## src/rtl/xbar_sched_pkg.sv

```systemverilog
// Shared widths, state encoding, schedule entry layout and control-word packing
// for the crossbar route scheduler.
package xbar_sched_pkg;

  localparam int unsigned N_INPUTS          = 2;
  localparam int unsigned N_OUTPUTS         = 2;
  localparam int unsigned CONTROL_BIT_WIDTH = 42;
  localparam int unsigned N_ENTRIES         = 4;
  localparam int unsigned BURST_WIDTH       = 8;

  localparam int unsigned ISEL_W  = $clog2(N_INPUTS);
  localparam int unsigned OSEL_W  = $clog2(N_OUTPUTS);
  localparam int unsigned ENTRY_W = ISEL_W + OSEL_W + BURST_WIDTH;
  localparam int unsigned IDX_W   = $clog2(N_ENTRIES);
  localparam int unsigned CNT_W   = $clog2(N_ENTRIES + 1);

  typedef enum logic [1:0] {
    ST_IDLE  = 2'd0,
    ST_ISSUE = 2'd1,
    ST_COUNT = 2'd2
  } state_e;

  typedef struct packed {
    logic [ISEL_W-1:0]      in_sel;
    logic [OSEL_W-1:0]      out_sel;
    logic [BURST_WIDTH-1:0] burst;
  } entry_t;

  // Selects sit in the top bits of the word; everything below is zero.
  function automatic logic [CONTROL_BIT_WIDTH-1:0] pack_control(
    input logic [ISEL_W-1:0] in_sel,
    input logic [OSEL_W-1:0] out_sel
  );
    logic [CONTROL_BIT_WIDTH-1:0] w;
    w = '0;
    w[CONTROL_BIT_WIDTH-1 -: ISEL_W]        = in_sel;
    w[CONTROL_BIT_WIDTH-1-ISEL_W -: OSEL_W] = out_sel;
    return w;
  endfunction

endpackage

```

## src/rtl/xbar_sched_table.sv

```systemverilog
// Schedule register file: append-only write port, fill counter, clear,
// combinational read and a per-entry "loaded and non-zero burst" mask.
module xbar_sched_table
  import xbar_sched_pkg::*;
(
  input  logic                 clk,
  input  logic                 reset,
  input  logic                 wr_en,
  input  entry_t               wr_data,
  input  logic                 clr,
  input  logic [IDX_W-1:0]     rd_idx,
  output entry_t               rd_data,
  output logic [CNT_W-1:0]     n_loaded,
  output logic [N_ENTRIES-1:0] nz_mask
);

  entry_t mem [N_ENTRIES];

  always_ff @(posedge clk or negedge reset) begin
    if (!reset) begin
      n_loaded <= '0;
      for (int i = 0; i < int'(N_ENTRIES); i++) mem[i] <= '0;
    end else if (clr) begin
      n_loaded <= '0;
    end else if (wr_en && (n_loaded < CNT_W'(N_ENTRIES))) begin
      mem[n_loaded[IDX_W-1:0]] <= wr_data;
      n_loaded                 <= n_loaded + CNT_W'(1);
    end
  end

  assign rd_data = mem[rd_idx];

  always_comb begin
    nz_mask = '0;
    for (int i = 0; i < int'(N_ENTRIES); i++)
      nz_mask[i] = (CNT_W'(i) < n_loaded) && (mem[i].burst != '0);
  end

endmodule

```

## src/rtl/xbar_route_scheduler.sv

```systemverilog
// Replays a programmed list of crossbar routes: issues each control word,
// counts the burst's beats on the routed path, then moves to the next route.
module xbar_route_scheduler
  import xbar_sched_pkg::*;
(
  input  logic                         clk,
  input  logic                         reset,
  input  logic [ENTRY_W-1:0]           cfg_msg,
  input  logic                         cfg_val,
  output logic                         cfg_rdy,
  input  logic                         clr,
  input  logic                         start,
  output logic                         busy,
  output logic                         done,
  output logic [CONTROL_BIT_WIDTH-1:0] control,
  output logic                         control_val,
  input  logic                         control_rdy,
  input  logic                         xfer_fire
);

  localparam int unsigned SRCH_W = IDX_W + 1;

  state_e                       state, state_n;
  logic [IDX_W-1:0]             idx, idx_n;
  logic [BURST_WIDTH-1:0]       beat_cnt, beat_n, beat_inc;
  logic [BURST_WIDTH-1:0]       cur_burst, cur_burst_n;
  logic [CONTROL_BIT_WIDTH-1:0] control_n;
  logic                         control_val_n, done_n, issue;
  logic [SRCH_W-1:0]            first_hit, next_hit;
  entry_t                       rd_data;
  logic [CNT_W-1:0]             n_loaded;
  logic [N_ENTRIES-1:0]         nz_mask;

  // Lowest usable entry at or above 'from'; MSB of the result flags a hit.
  function automatic logic [SRCH_W-1:0] find_from(
    input logic [N_ENTRIES-1:0] mask,
    input logic [SRCH_W-1:0]    from
  );
    logic [SRCH_W-1:0] r;
    r = '0;
    for (int i = int'(N_ENTRIES) - 1; i >= 0; i--)
      if (mask[i] && (SRCH_W'(i) >= from)) r = {1'b1, IDX_W'(i)};
    return r;
  endfunction

  xbar_sched_table u_table (
    .clk      (clk),
    .reset    (reset),
    .wr_en    (cfg_val && cfg_rdy && !clr),
    .wr_data  (entry_t'(cfg_msg)),
    .clr      (clr && (state == ST_IDLE)),
    .rd_idx   (idx_n),
    .rd_data  (rd_data),
    .n_loaded (n_loaded),
    .nz_mask  (nz_mask)
  );

  assign cfg_rdy   = (state == ST_IDLE) && (n_loaded < CNT_W'(N_ENTRIES));
  assign first_hit = find_from(nz_mask, '0);
  assign next_hit  = find_from(nz_mask, SRCH_W'(idx) + SRCH_W'(1));
  assign beat_inc  = beat_cnt + BURST_WIDTH'(1);

  always_ff @(posedge clk or negedge reset) begin
    if (!reset) begin
      state       <= ST_IDLE;
      idx         <= '0;
      beat_cnt    <= '0;
      cur_burst   <= '0;
      control     <= '0;
      control_val <= 1'b0;
      done        <= 1'b0;
      busy        <= 1'b0;
    end else begin
      state       <= state_n;
      idx         <= idx_n;
      beat_cnt    <= beat_n;
      cur_burst   <= cur_burst_n;
      control     <= control_n;
      control_val <= control_val_n;
      done        <= done_n;
      busy        <= (state_n != ST_IDLE);
    end
  end

  // Next state; the table is read at idx_n so the issued word registers with the transition.
  always_comb begin
    state_n       = state;
    idx_n         = idx;
    beat_n        = beat_cnt;
    cur_burst_n   = cur_burst;
    control_n     = control;
    control_val_n = control_val;
    done_n        = 1'b0;
    issue         = 1'b0;
    case (state)
      ST_IDLE: begin
        if (start) begin
          if (first_hit[IDX_W]) begin
            state_n = ST_ISSUE;
            idx_n   = first_hit[IDX_W-1:0];
            issue   = 1'b1;
          end else begin
            done_n = 1'b1;
          end
        end
      end
      ST_ISSUE: begin
        if (control_rdy) begin
          state_n       = ST_COUNT;
          beat_n        = '0;
          control_val_n = 1'b0;
        end
      end
      ST_COUNT: begin
        if (xfer_fire) begin
          beat_n = beat_inc;
          if (beat_inc == cur_burst) begin
            if (next_hit[IDX_W]) begin
              state_n = ST_ISSUE;
              idx_n   = next_hit[IDX_W-1:0];
              issue   = 1'b1;
            end else begin
              state_n = ST_IDLE;
              done_n  = 1'b1;
            end
          end
        end
      end
      default: state_n = ST_IDLE;
    endcase
    if (issue) begin
      control_val_n = 1'b1;
      control_n     = pack_control(rd_data.in_sel, rd_data.out_sel);
      cur_burst_n   = rd_data.burst;
    end
  end

endmodule

```

## config.mk

```make
export PLATFORM = asap7
export DESIGN_NAME = xbar_route_scheduler
export DESIGN_NICKNAME = d
export VERILOG_FILES = /design/src/rtl/xbar_sched_pkg.sv /design/src/rtl/xbar_sched_table.sv /design/src/rtl/xbar_route_scheduler.sv
export SDC_FILE = /design/constraint.sdc
export NUM_CORES = 1
export LEC_CHECK = 0
export BUFFER_PORTS_ARGS = -buffer_cell BUFx2_ASAP7_75t_R
export CAP_MARGIN = 25
export CORE_MARGIN = 1
export CORE_UTILIZATION = 49
export CORNER = WC
export DETAILED_ROUTE_END_ITERATION = 7
export GPL_TIMING_DRIVEN = 0
export HOLD_SLACK_MARGIN = 6.0
export PLACE_DENSITY_LB_ADDON = 0.05
export SYNTH_ARGS = -nofsm -noshare
export SYNTH_HDL_FRONTEND = slang
export SYNTH_SLANG_ARGS = --single-unit
```

## constraint.sdc

```tcl
# times in ps, capacitances in fF
create_clock -name clk -period 615 [get_ports clk]
set_input_delay 0 -clock clk [delete_from_list [all_inputs] [get_ports clk]]
set_output_delay 0 -clock clk [all_outputs]
set_load 5 [all_outputs]
```

# Word-level counts from Yosys, hierarchy flattened
# Index checks and enable logic that the tools add are counted.
# W data, S select, Z words.
[totals]
wordCells = 119
register_bits = 68
input_bits = 17
[classes]
bitwise = 3
addsub = 3
n_eq_ne = 5
magnitude_cmp = 12
n_reduce_logical = 28
n_mux = 47
[op_table]
columns = ["cell", "count"]
rows = [
  ["$bwmux W40", 1],
  ["$reduce_bool A8 Y1", 4],
  ["$mux W10", 3],
  ["$mux W3", 10],
  ["$bmux W10 S2", 1],
  ["$demux W10 S2", 1],
  ["$mux W2", 10],
  ["$mux W8", 2],
  ["$pmux W8 S2", 1],
  ["$logic_and A1 B1 Y1", 14],
  ["$mux W1", 14],
  ["$reduce_bool A2 Y1", 5],
  ["$add A8 B1 Y8 const B", 1],
  ["$eq A8 B8 Y1", 1],
  ["$ge A1 B3 Y1 const A", 2],
  ["$ge A2 B3 Y1 const A", 2],
  ["$ge A3 B3 Y1 const B", 2],
  ["$lt A1 B3 Y1 const A", 2],
  ["$lt A2 B3 Y1 const A", 2],
  ["$not A2 Y3", 2],
  ["$pmux W2 S3", 1],
  ["$ne A2 B2 Y1 const B", 2],
  ["$pmux W1 S2", 2],
  ["$pmux W2 S2", 1],
  ["other kinds (11)", 12],
]

# Logic depth before layout (Yosys ltp)
# Gate-level depths: netlist of run 1.
[depth]
word_depth = 15
mapped_depth = 10
mapped_depth_nobuf = 8

# Cells and area by module
# A second synthesis of run 1 with hierarchy kept.
[unflattened]
hier_cells = 485
hier_area_um2 = 62.388
[by_module_without_submodules]
columns = ["module", "area_per_inst_um2", "cells_per_inst", "instances", "seq_area_each_um2"]
rows = [
  ["xbar_sched_table", 33.724, 240, 1, 16.300],
  ["xbar_route_scheduler", 28.664, 245, 1, 9.477],
]

# Least setup slack after synthesis of run 1
# Ideal clock, no wire load.
[synth_timing]
path_type = "flip-flop to flip-flop"
startpoint = "reg beat_cnt[0]"
endpoint = "reg control[40]"
path_stages_with_launch = 10
n_path_buf = 1
path_slack_ps = -50.0
setup_ps = 13.0
arrival_ps = 651.9
path_cell_list = "DFFASRHQNx1 OR5x2 NOR2x1 XNOR2x2 OR4x1 OA211x2 BUFx2 OR4x1 OA211x2 AO221x1"
[synth_via]
elab_chain_len = 9
elab_cells_between_ends = 12
cone_classes = "1 x add/sub; 1 x eq/ne; 9 x mux; 1 x bitwise"
[synth_rtl]
columns = ["element", "line_no", "source"]
rows = [
  ["start: declaration", "xbar_route_scheduler.sv:25", "logic [BURST_WIDTH-1:0] beat_cnt, beat_n, beat_inc;"],
  ["start signal: assignment", "xbar_route_scheduler.sv:76", "beat_cnt <= beat_n;"],
  ["$add A8 B1 Y8 *", "xbar_route_scheduler.sv:61", "assign beat_inc = beat_cnt + BURST_WIDTH'(1);"],
  ["$eq A8 B8 Y1 *", "xbar_route_scheduler.sv:117", "if (beat_inc == cur_burst) begin"],
  ["$mux W2", "xbar_route_scheduler.sv:117", ""],
  ["$mux W2", "xbar_route_scheduler.sv:115", "if (xfer_fire) begin"],
  ["$pmux W2 S2", "xbar_route_scheduler.sv:95", "case (state)"],
  ["$not A2 Y3 (implied by the code)", "xbar_sched_table.sv:31", "assign rd_data = mem[rd_idx];"],
  ["$bmux W10 S2", "xbar_sched_table.sv:31", ""],
  ["$mux W10 (implied by the code) (2 in a row)", "xbar_sched_table.sv:31", ""],
  ["end signal: assignment", "xbar_route_scheduler.sv:78", "control <= control_n;"],
  ["end: declaration", "xbar_route_scheduler.sv:15", "output logic [CONTROL_BIT_WIDTH-1:0] control,"],
]
# Mark *: on every way between the ends. The rest lies on a longest branch, timed or not. The select of a mux whose other input is x is not followed.
# A chain may end at the register's enable or synchronous reset.

# Worst setup path in the final report of run 1
[layout_timing]
startpoint = "reg beat_cnt[1]"
endpoint = "reg control[41]"
# Same word-level chain as after synthesis.

==> results.ini, run 1 <==
[critical_path]
path_class = reg -> reg
path_max_fanout = 5
end_kind = flop
reg2reg_from = beat_cnt[1]$_DFFE_PN0P_
critPathLaunch = beat_cnt[1]$_DFFE_PN0P_
r2r_cells = 10
crit_arrival_ps = 729
worstSetupStartpointType = flop
crit_required_ps = 699

[detailed_routing]
viasPerCell = 6.17
top_layer_used = M5
wl_m4_um = 88
wire_per_inst_um = 1.70
route.m3.wl_um = 641
drt-m2-wl_um = 514
ant_nets = 0
drc = 0
drtPass1Iterations = 4
wirelength_um = 1300
vias = 4706
drtIter0Drc = 118

[clock_tree]
cts_tree = built
cts.clk_slew.worst_paths_ps = 33
numCtsBuffers = 9
cts-root-buf = BUFx4
clkLatencyLatePin_ps = 92
clock-sinks = 68
max-clock-path-buffers = 2
htreeDepth = 3

[timing]
hold_viol_final = 0
rsz0062_at_grt = yes
setup_tns_ps = -263
fmax_ghz = 1.55
finalCriticalPeriod_ps = 645
setup_ws_ps = -30.3
setup_viol = 10
worstMarginPinSlew_ps = 155
finalMaxSlewViolations = 0
finalCritPeriodShare = 1.05
slew-limit-headroom = 0.517
finClkSkew_ps = 6.39

[pwr]
clock_power_share = 0.143
finalPower_w = 0.000588
p_int_w = 0.000374
seqPwrFrac = 0.330
irDropWorstVdd_mv = 4.63
power.density_nw_per_um2 = 7600
sw_frac_of_total = 0.363
p_leak_nw = 818
comb_power_share = 0.526
p_sw_w = 0.000214

[global_route]
grt_pass1_vias = 4461
grt-ovfl-total = 0
grt_first_pass_wirelength_um = 2130
grt_max_degree = 31
track_usage = 0.0945

[synth]
yosysWarnings = 1
synthCells = 467
synth-simple-area-share = 0.192
syn_area_sq_um = 60.7
synth_compound_area_frac = 0.217
synth_comb_area_leader = compound AO/OA/AOI/OAI gates
synthAdderAreaFrac = 0
synth-seq-area-share = 0.424
ys_ff_latch = 68
synthDistinctLibCells = 33
synth.avg_cell_area_sq_um = 0.130
synth-xor-area-share = 0.0295

[floorplanning]
die_w_um = 13.1
die_height_um = 13.1
rows = 40
ios = 63
initial_utilization = 0.508
core_area_sq_um = 120
dieArea_sq_um = 172

[finish]
design_area_sq_um = 77.4
layout-area-overhead-vs-synth_pct = 27.4
final_util = 0.647
nets = 695
drive_gt1_frac = 0.387
n_antenna_cell = 0
fill_cells = 643
multi_input_area_sq_um = 26.7
regArea_sq_um = 25.8

[placement]
dp_hpwl_um = 973
port_buffers = 22
place_ws_ps = -67.0
post_dp_cell_area_sq_um = 70.0
routabilityCongestion = 0.613

[worst_hold_path]
worst_hold_path_type = in -> async

[status]
violations = negative setup slack
status = finished, violations left

[run]
drv_cap = 0

==> power groups by stage <==
stage	combinational, W	sequential [W]	clock (W)
floorplan	0.000246	0.000194	0
global placement	0.000275	0.000200	0
detailed placement	0.000279	0.000200	0
CTS	0.000307	0.000194	0.0000849
global route	0.000326	0.000198	0.0000884
finish	0.000310	0.000194	0.0000843
==> worst paths after layout <==
path | slack [ps] | endpoint
max | -30 | control[41]$_DFFE_PN0P_
min | 15 | beat_cnt[0]$_DFFE_PN0P_
max reg2reg | -30 | control[41]$_DFFE_PN0P_
min reg2reg | 85 | control_val$_DFFE_PN0P_
max in group asynchronous | 478 | u_table.mem[22]$_DFFE_PN0P_
min in group clk | 19 | u_table.n_loaded[2]$_DFFE_PN0P_
==> final cells by class <==
type / instances / share of cell area
sequential: 68 / 0.333
tap: 80 / 0.0302
inverter: 74 / 0.0418
tie: 108 / 0.0611
clock buffer: 15 / 0.0256
clock inverter: 1 / 0.00113
buffer: 67 / 0.0652
multi-input combinational: 256 / 0.346
timing repair buffer: 94 / 0.0961
==> critical path, cell delays in order, from the launching register on <==
cell         delay, ps
DFFASRHQNx1        105
BUFx3               42
OR4x1               70
XNOR2x1             50
AND2x2              41
OR4x1               60
OA211x2             68
BUFx6f              37
OR4x1               56
OA211x2             56
AO221x1             48
==> routing by layer <==
| layer | vias to the layer above | GRT usage |
|---|---|---|
| M1 | 1846 | - |
| M3 | 218 | 0.189 |
| M7 | - | 0 |
| M6 | 0 | 0 |
| M4 | 43 | 0.0217 |
| M5 | 0 | 0.0380 |
| M2 | 2599 | 0.214 |
==> Yosys cell counts <==
| master | instances | area [sq um] |
|---|---|---|
| INVx1 | 74 | 3.24 |
| DFFASRHQNx1 | 68 | 25.8 |
| BUFx2 | 66 | 4.81 |
| OA21x2 | 44 | 4.49 |
| AO21x1 | 34 | 2.97 |
| NAND2x1 | 30 | 2.62 |
| OR4x1 | 22 | 2.25 |
| NOR2x1 | 18 | 1.57 |
| AND3x1 | 13 | 1.14 |
| OA211x2 | 13 | 1.52 |
| AND4x1 | 11 | 1.12 |
| AO221x1 | 10 | 1.46 |
| OR2x2 | 8 | 0.700 |
| XNOR2x2 | 8 | 1.28 |
| AND2x2 | 7 | 0.612 |
| OR3x1 | 7 | 0.612 |
| AO32x1 | 6 | 0.700 |
| AOI21x1 | 4 | 0.467 |
| AOI211x1 | 3 | 0.525 |
| NAND3x1 | 3 | 0.481 |
| OAI21x1 | 3 | 0.350 |
| NOR3x1 | 2 | 0.321 |
| OA22x2 | 2 | 0.292 |
| XNOR2x1 | 2 | 0.350 |
| AO22x1 | 1 | 0.131 |
| AO33x2 | 1 | 0.146 |
| AOI22x1 | 1 | 0.146 |
| BUFx6f | 1 | 0.146 |
| OR5x1 | 1 | 0.117 |
| OR5x2 | 1 | 0.131 |
| TIEHIx1 | 1 | 0.0437 |
| TIELOx1 | 1 | 0.0437 |
| XOR2x2 | 1 | 0.160 |
==> registers in the layout, indices dropped and copies added (netlist names) <==
register          cells
u_table.n_loaded      3
state                 2
done                  1
u_table.mem          40
idx                   2
busy                  1
control               2
beat_cnt              8
cur_burst             8
control_val           1
==> placed cells by master (no fill, tap or decap), types with 13 or more instances in the layout <==
cell,n
BUFx2,151
OR4x1,22
OA21x2,44
INVx1,74
NOR2x1,17
TIELOx1,40
DFFASRHQNx1,68
NAND2x1,30
TIEHIx1,68
OA211x2,13
AO21x1,34
AND3x1,13
==> kinds of logic after synthesis <==
logic type | after synthesis
flip-flops | 68
buffers and inverters | 141
AND/OR/NAND/NOR | 123
other | 2
XOR/XNOR | 11
AO/OA/AOI/OAI | 122
==> per-stage QoR <==
stage	std cells	hold WS, ps
2_1_floorplan	573	-28.2
3_3_place_gp	675	46.0
3_5_place_dp	677	16.4
4_1_cts	760	7.06
5_1_grt	763	12.8
6_report	763	15.0
==> timing repair <==
action	4_1_cts	5_1_grt
hold endpoints to repair	120	1
resized for setup	2	2
cloned	1	0
setup buffers	13	2
endpoints found under the setup margin	10	10
pin swaps	16	0
hold buffers	53	1
Note: power is estimated with default switching activity, not from simulation.
==> inputs of run 2 (changes only) <==
==> constraint.sdc (replaced) <==
# times in ps, capacitances in fF
create_clock -name clk -period 710 [get_ports clk]
set_input_delay 0 -clock clk [delete_from_list [all_inputs] [get_ports clk]]
set_output_delay 0 -clock clk [all_outputs]
set_load 5 [all_outputs]
==> results.ini, run 2 (synthesis results as in run 1) <==
[pwr]
p_sw_w = 0.000182
power.density_nw_per_um2 = 6480
seqPwrFrac = 0.341
irDropWorstVdd_mv = 3.94
p_leak_nw = 789
comb_power_share = 0.524
p_int_w = 0.000312
clock_power_share = 0.135
sw_frac_of_total = 0.368

[timing]
worstMarginPinSlew_ps = 114
slew-limit-headroom = 0.644
finClkSkew_ps = 5.62
setup_viol = 0
fmax_ghz = 1.45
hold_viol_final = 0
finalCriticalPeriod_ps = 690
finalCritPeriodShare = 0.972
rsz0062_at_grt = no
finalMaxSlewViolations = 0

[placement]
dp_hpwl_um = 956
port_buffers = 22
routabilityCongestion = 0.621
post_dp_cell_area_sq_um = 70.0

[status]
status = finished clean

[floorplanning]
ios = 63
initial_utilization = 0.508
rows = 40
core_area_sq_um = 120
die_w_um = 13.1
die_height_um = 13.1
dieArea_sq_um = 172

[finish]
design_area_sq_um = 76.3
n_antenna_cell = 0
drive_gt1_frac = 0.377
mostFrequentLayoutCells = 148 x BUFx2, 74 x INVx1, 68 x DFFASRHQNx1, 68 x TIEHIx1, 44 x OA21x2
layout-area-overhead-vs-synth_pct = 25.7
largestRegisters = u_table.mem: 40 flops, beat_cnt: 8 flops, cur_burst: 8 flops
fill_cells = 711
largest_register_ff_count = 40
nets = 686
final_util = 0.639
max_flop_register = u_table.mem
layout_commonest_cell = BUFx2

[global_route]
grt_pass1_vias = 4074
track_usage = 0.0889
grt_first_pass_wirelength_um = 1980
grt_max_degree = 24
grt-ovfl-total = 0

[critical_path]
path_class = reg -> reg
crit_arrival_ps = 777
end_kind = flop
path_max_fanout = 10
worstSetupStartpointType = flop
crit_required_ps = 797

[detailed_routing]
wirelength_um = 1250
vias = 4601
drc = 0
viasPerCell = 6.10
wire_per_inst_um = 1.66
drtPass1Iterations = 3
ant_nets = 0
drtIter0Drc = 67

[run]
drv_cap = 0

[clock_tree]
cts.clk_slew.worst_paths_ps = 32
cts-root-buf = BUFx4
clock-sinks = 68
htreeDepth = 3
clkLatencyLatePin_ps = 92
max-clock-path-buffers = 2
cts_tree = built
numCtsBuffers = 9

[worst_hold_path]
worst_hold_path_type = in -> reg

==> run 2: cell types whose count changed in the layout (fill, tap and decap cells not counted), sizes merged <==
cell and delta:
BUF -10, INV +1
==> run 2: path summary, 6_finish.rpt <==
check	from	to	slack, ps	cells after the start
max in group asynchronous	reset	u_table.mem[26]$_DFFE_PN0P_	494	9
setup / recovery	beat_cnt[1]$_DFFE_PN0P_	cur_burst[6]$_DFFE_PN0P_	20	9
setup reg to reg	beat_cnt[1]$_DFFE_PN0P_	cur_burst[6]$_DFFE_PN0P_	20	9
hold / removal	start	idx[1]$_DFF_PN0_	18	6
hold reg to reg	control_val$_DFFE_PN0P_	control_val$_DFFE_PN0P_	84	1
min in group asynchronous	reset	beat_cnt[2]$_DFFE_PN0P_	20	6
==> run 2: worst max-delay path, stage by stage (launching register included) <==
cell and delay [ps]:
DFFASRHQNx1 126, OR5x2 113, NOR2x2 34, XNOR2x2 61
OR4x1 65, OA211x2 63, BUFx2 50, OR4x1 61
OA211x2 60, AO221x1 48
==> run 2: timing repair <==
| item | CTS | global route |
|---|---|---|
| hold buffers | 53 | 2 |
| endpoints found under the hold margin | 95 | 4 |
| gates resized for setup | 0 | 1 |
| setup buffers | 1 | 4 |
| gates cloned | 0 | 0 |
| endpoints found under the setup margin | 8 | 10 |
==> run 2: through the flow <==
step,power [W],setup slack [ps],cells,setup TNS [ps],hold WS (ps)
floorplan,0.000380,45.0,573,0,-28.2
global placement,0.000411,5.55,675,0,46.4
detailed placement,0.000414,-0.492,678,-0.492,5.31
CTS,0.000492,0.297,748,0,6.43
global route,0.000515,6.31,754,0,12.7
finish,0.000495,19.8,754,0,17.6
==> run 2: layout make-up <==
type | count | area, sq um | share of cell area
buffer | 67 | 4.96 | 0.0649
clock buffer | 14 | 1.72 | 0.0225
clock inverter | 2 | 0.175 | 0.00229
inverter | 74 | 3.24 | 0.0424
multi-input combinational | 256 | 26.7 | 0.350
sequential | 68 | 25.8 | 0.338
tap | 80 | 2.33 | 0.0306
tie | 108 | 4.72 | 0.0619
timing repair buffer | 85 | 6.69 | 0.0877
==> run 2: layer usage <==
layer,part of all wire,global-route usage,wire [um],up-vias
M1,-,-,-,1827
M2,0.40,0.202,495,2484
M3,0.50,0.177,628,248
M4,0.069,0.0233,86,42
M5,0.031,0.0340,39,0
M6,0,0,0,0
M7,0,0,0,-
==> run 2: power groups by stage <==
stage	Clock (W)	Combinational [W]	Sequential, W
6_report	0.0000668	0.000259	0.000169
5_1_grt	0.0000707	0.000272	0.000171
4_1_cts	0.0000678	0.000254	0.000170
3_5_place_dp	0	0.000240	0.000174
3_3_place_gp	0	0.000237	0.000173
2_1_floorplan	0	0.000212	0.000168
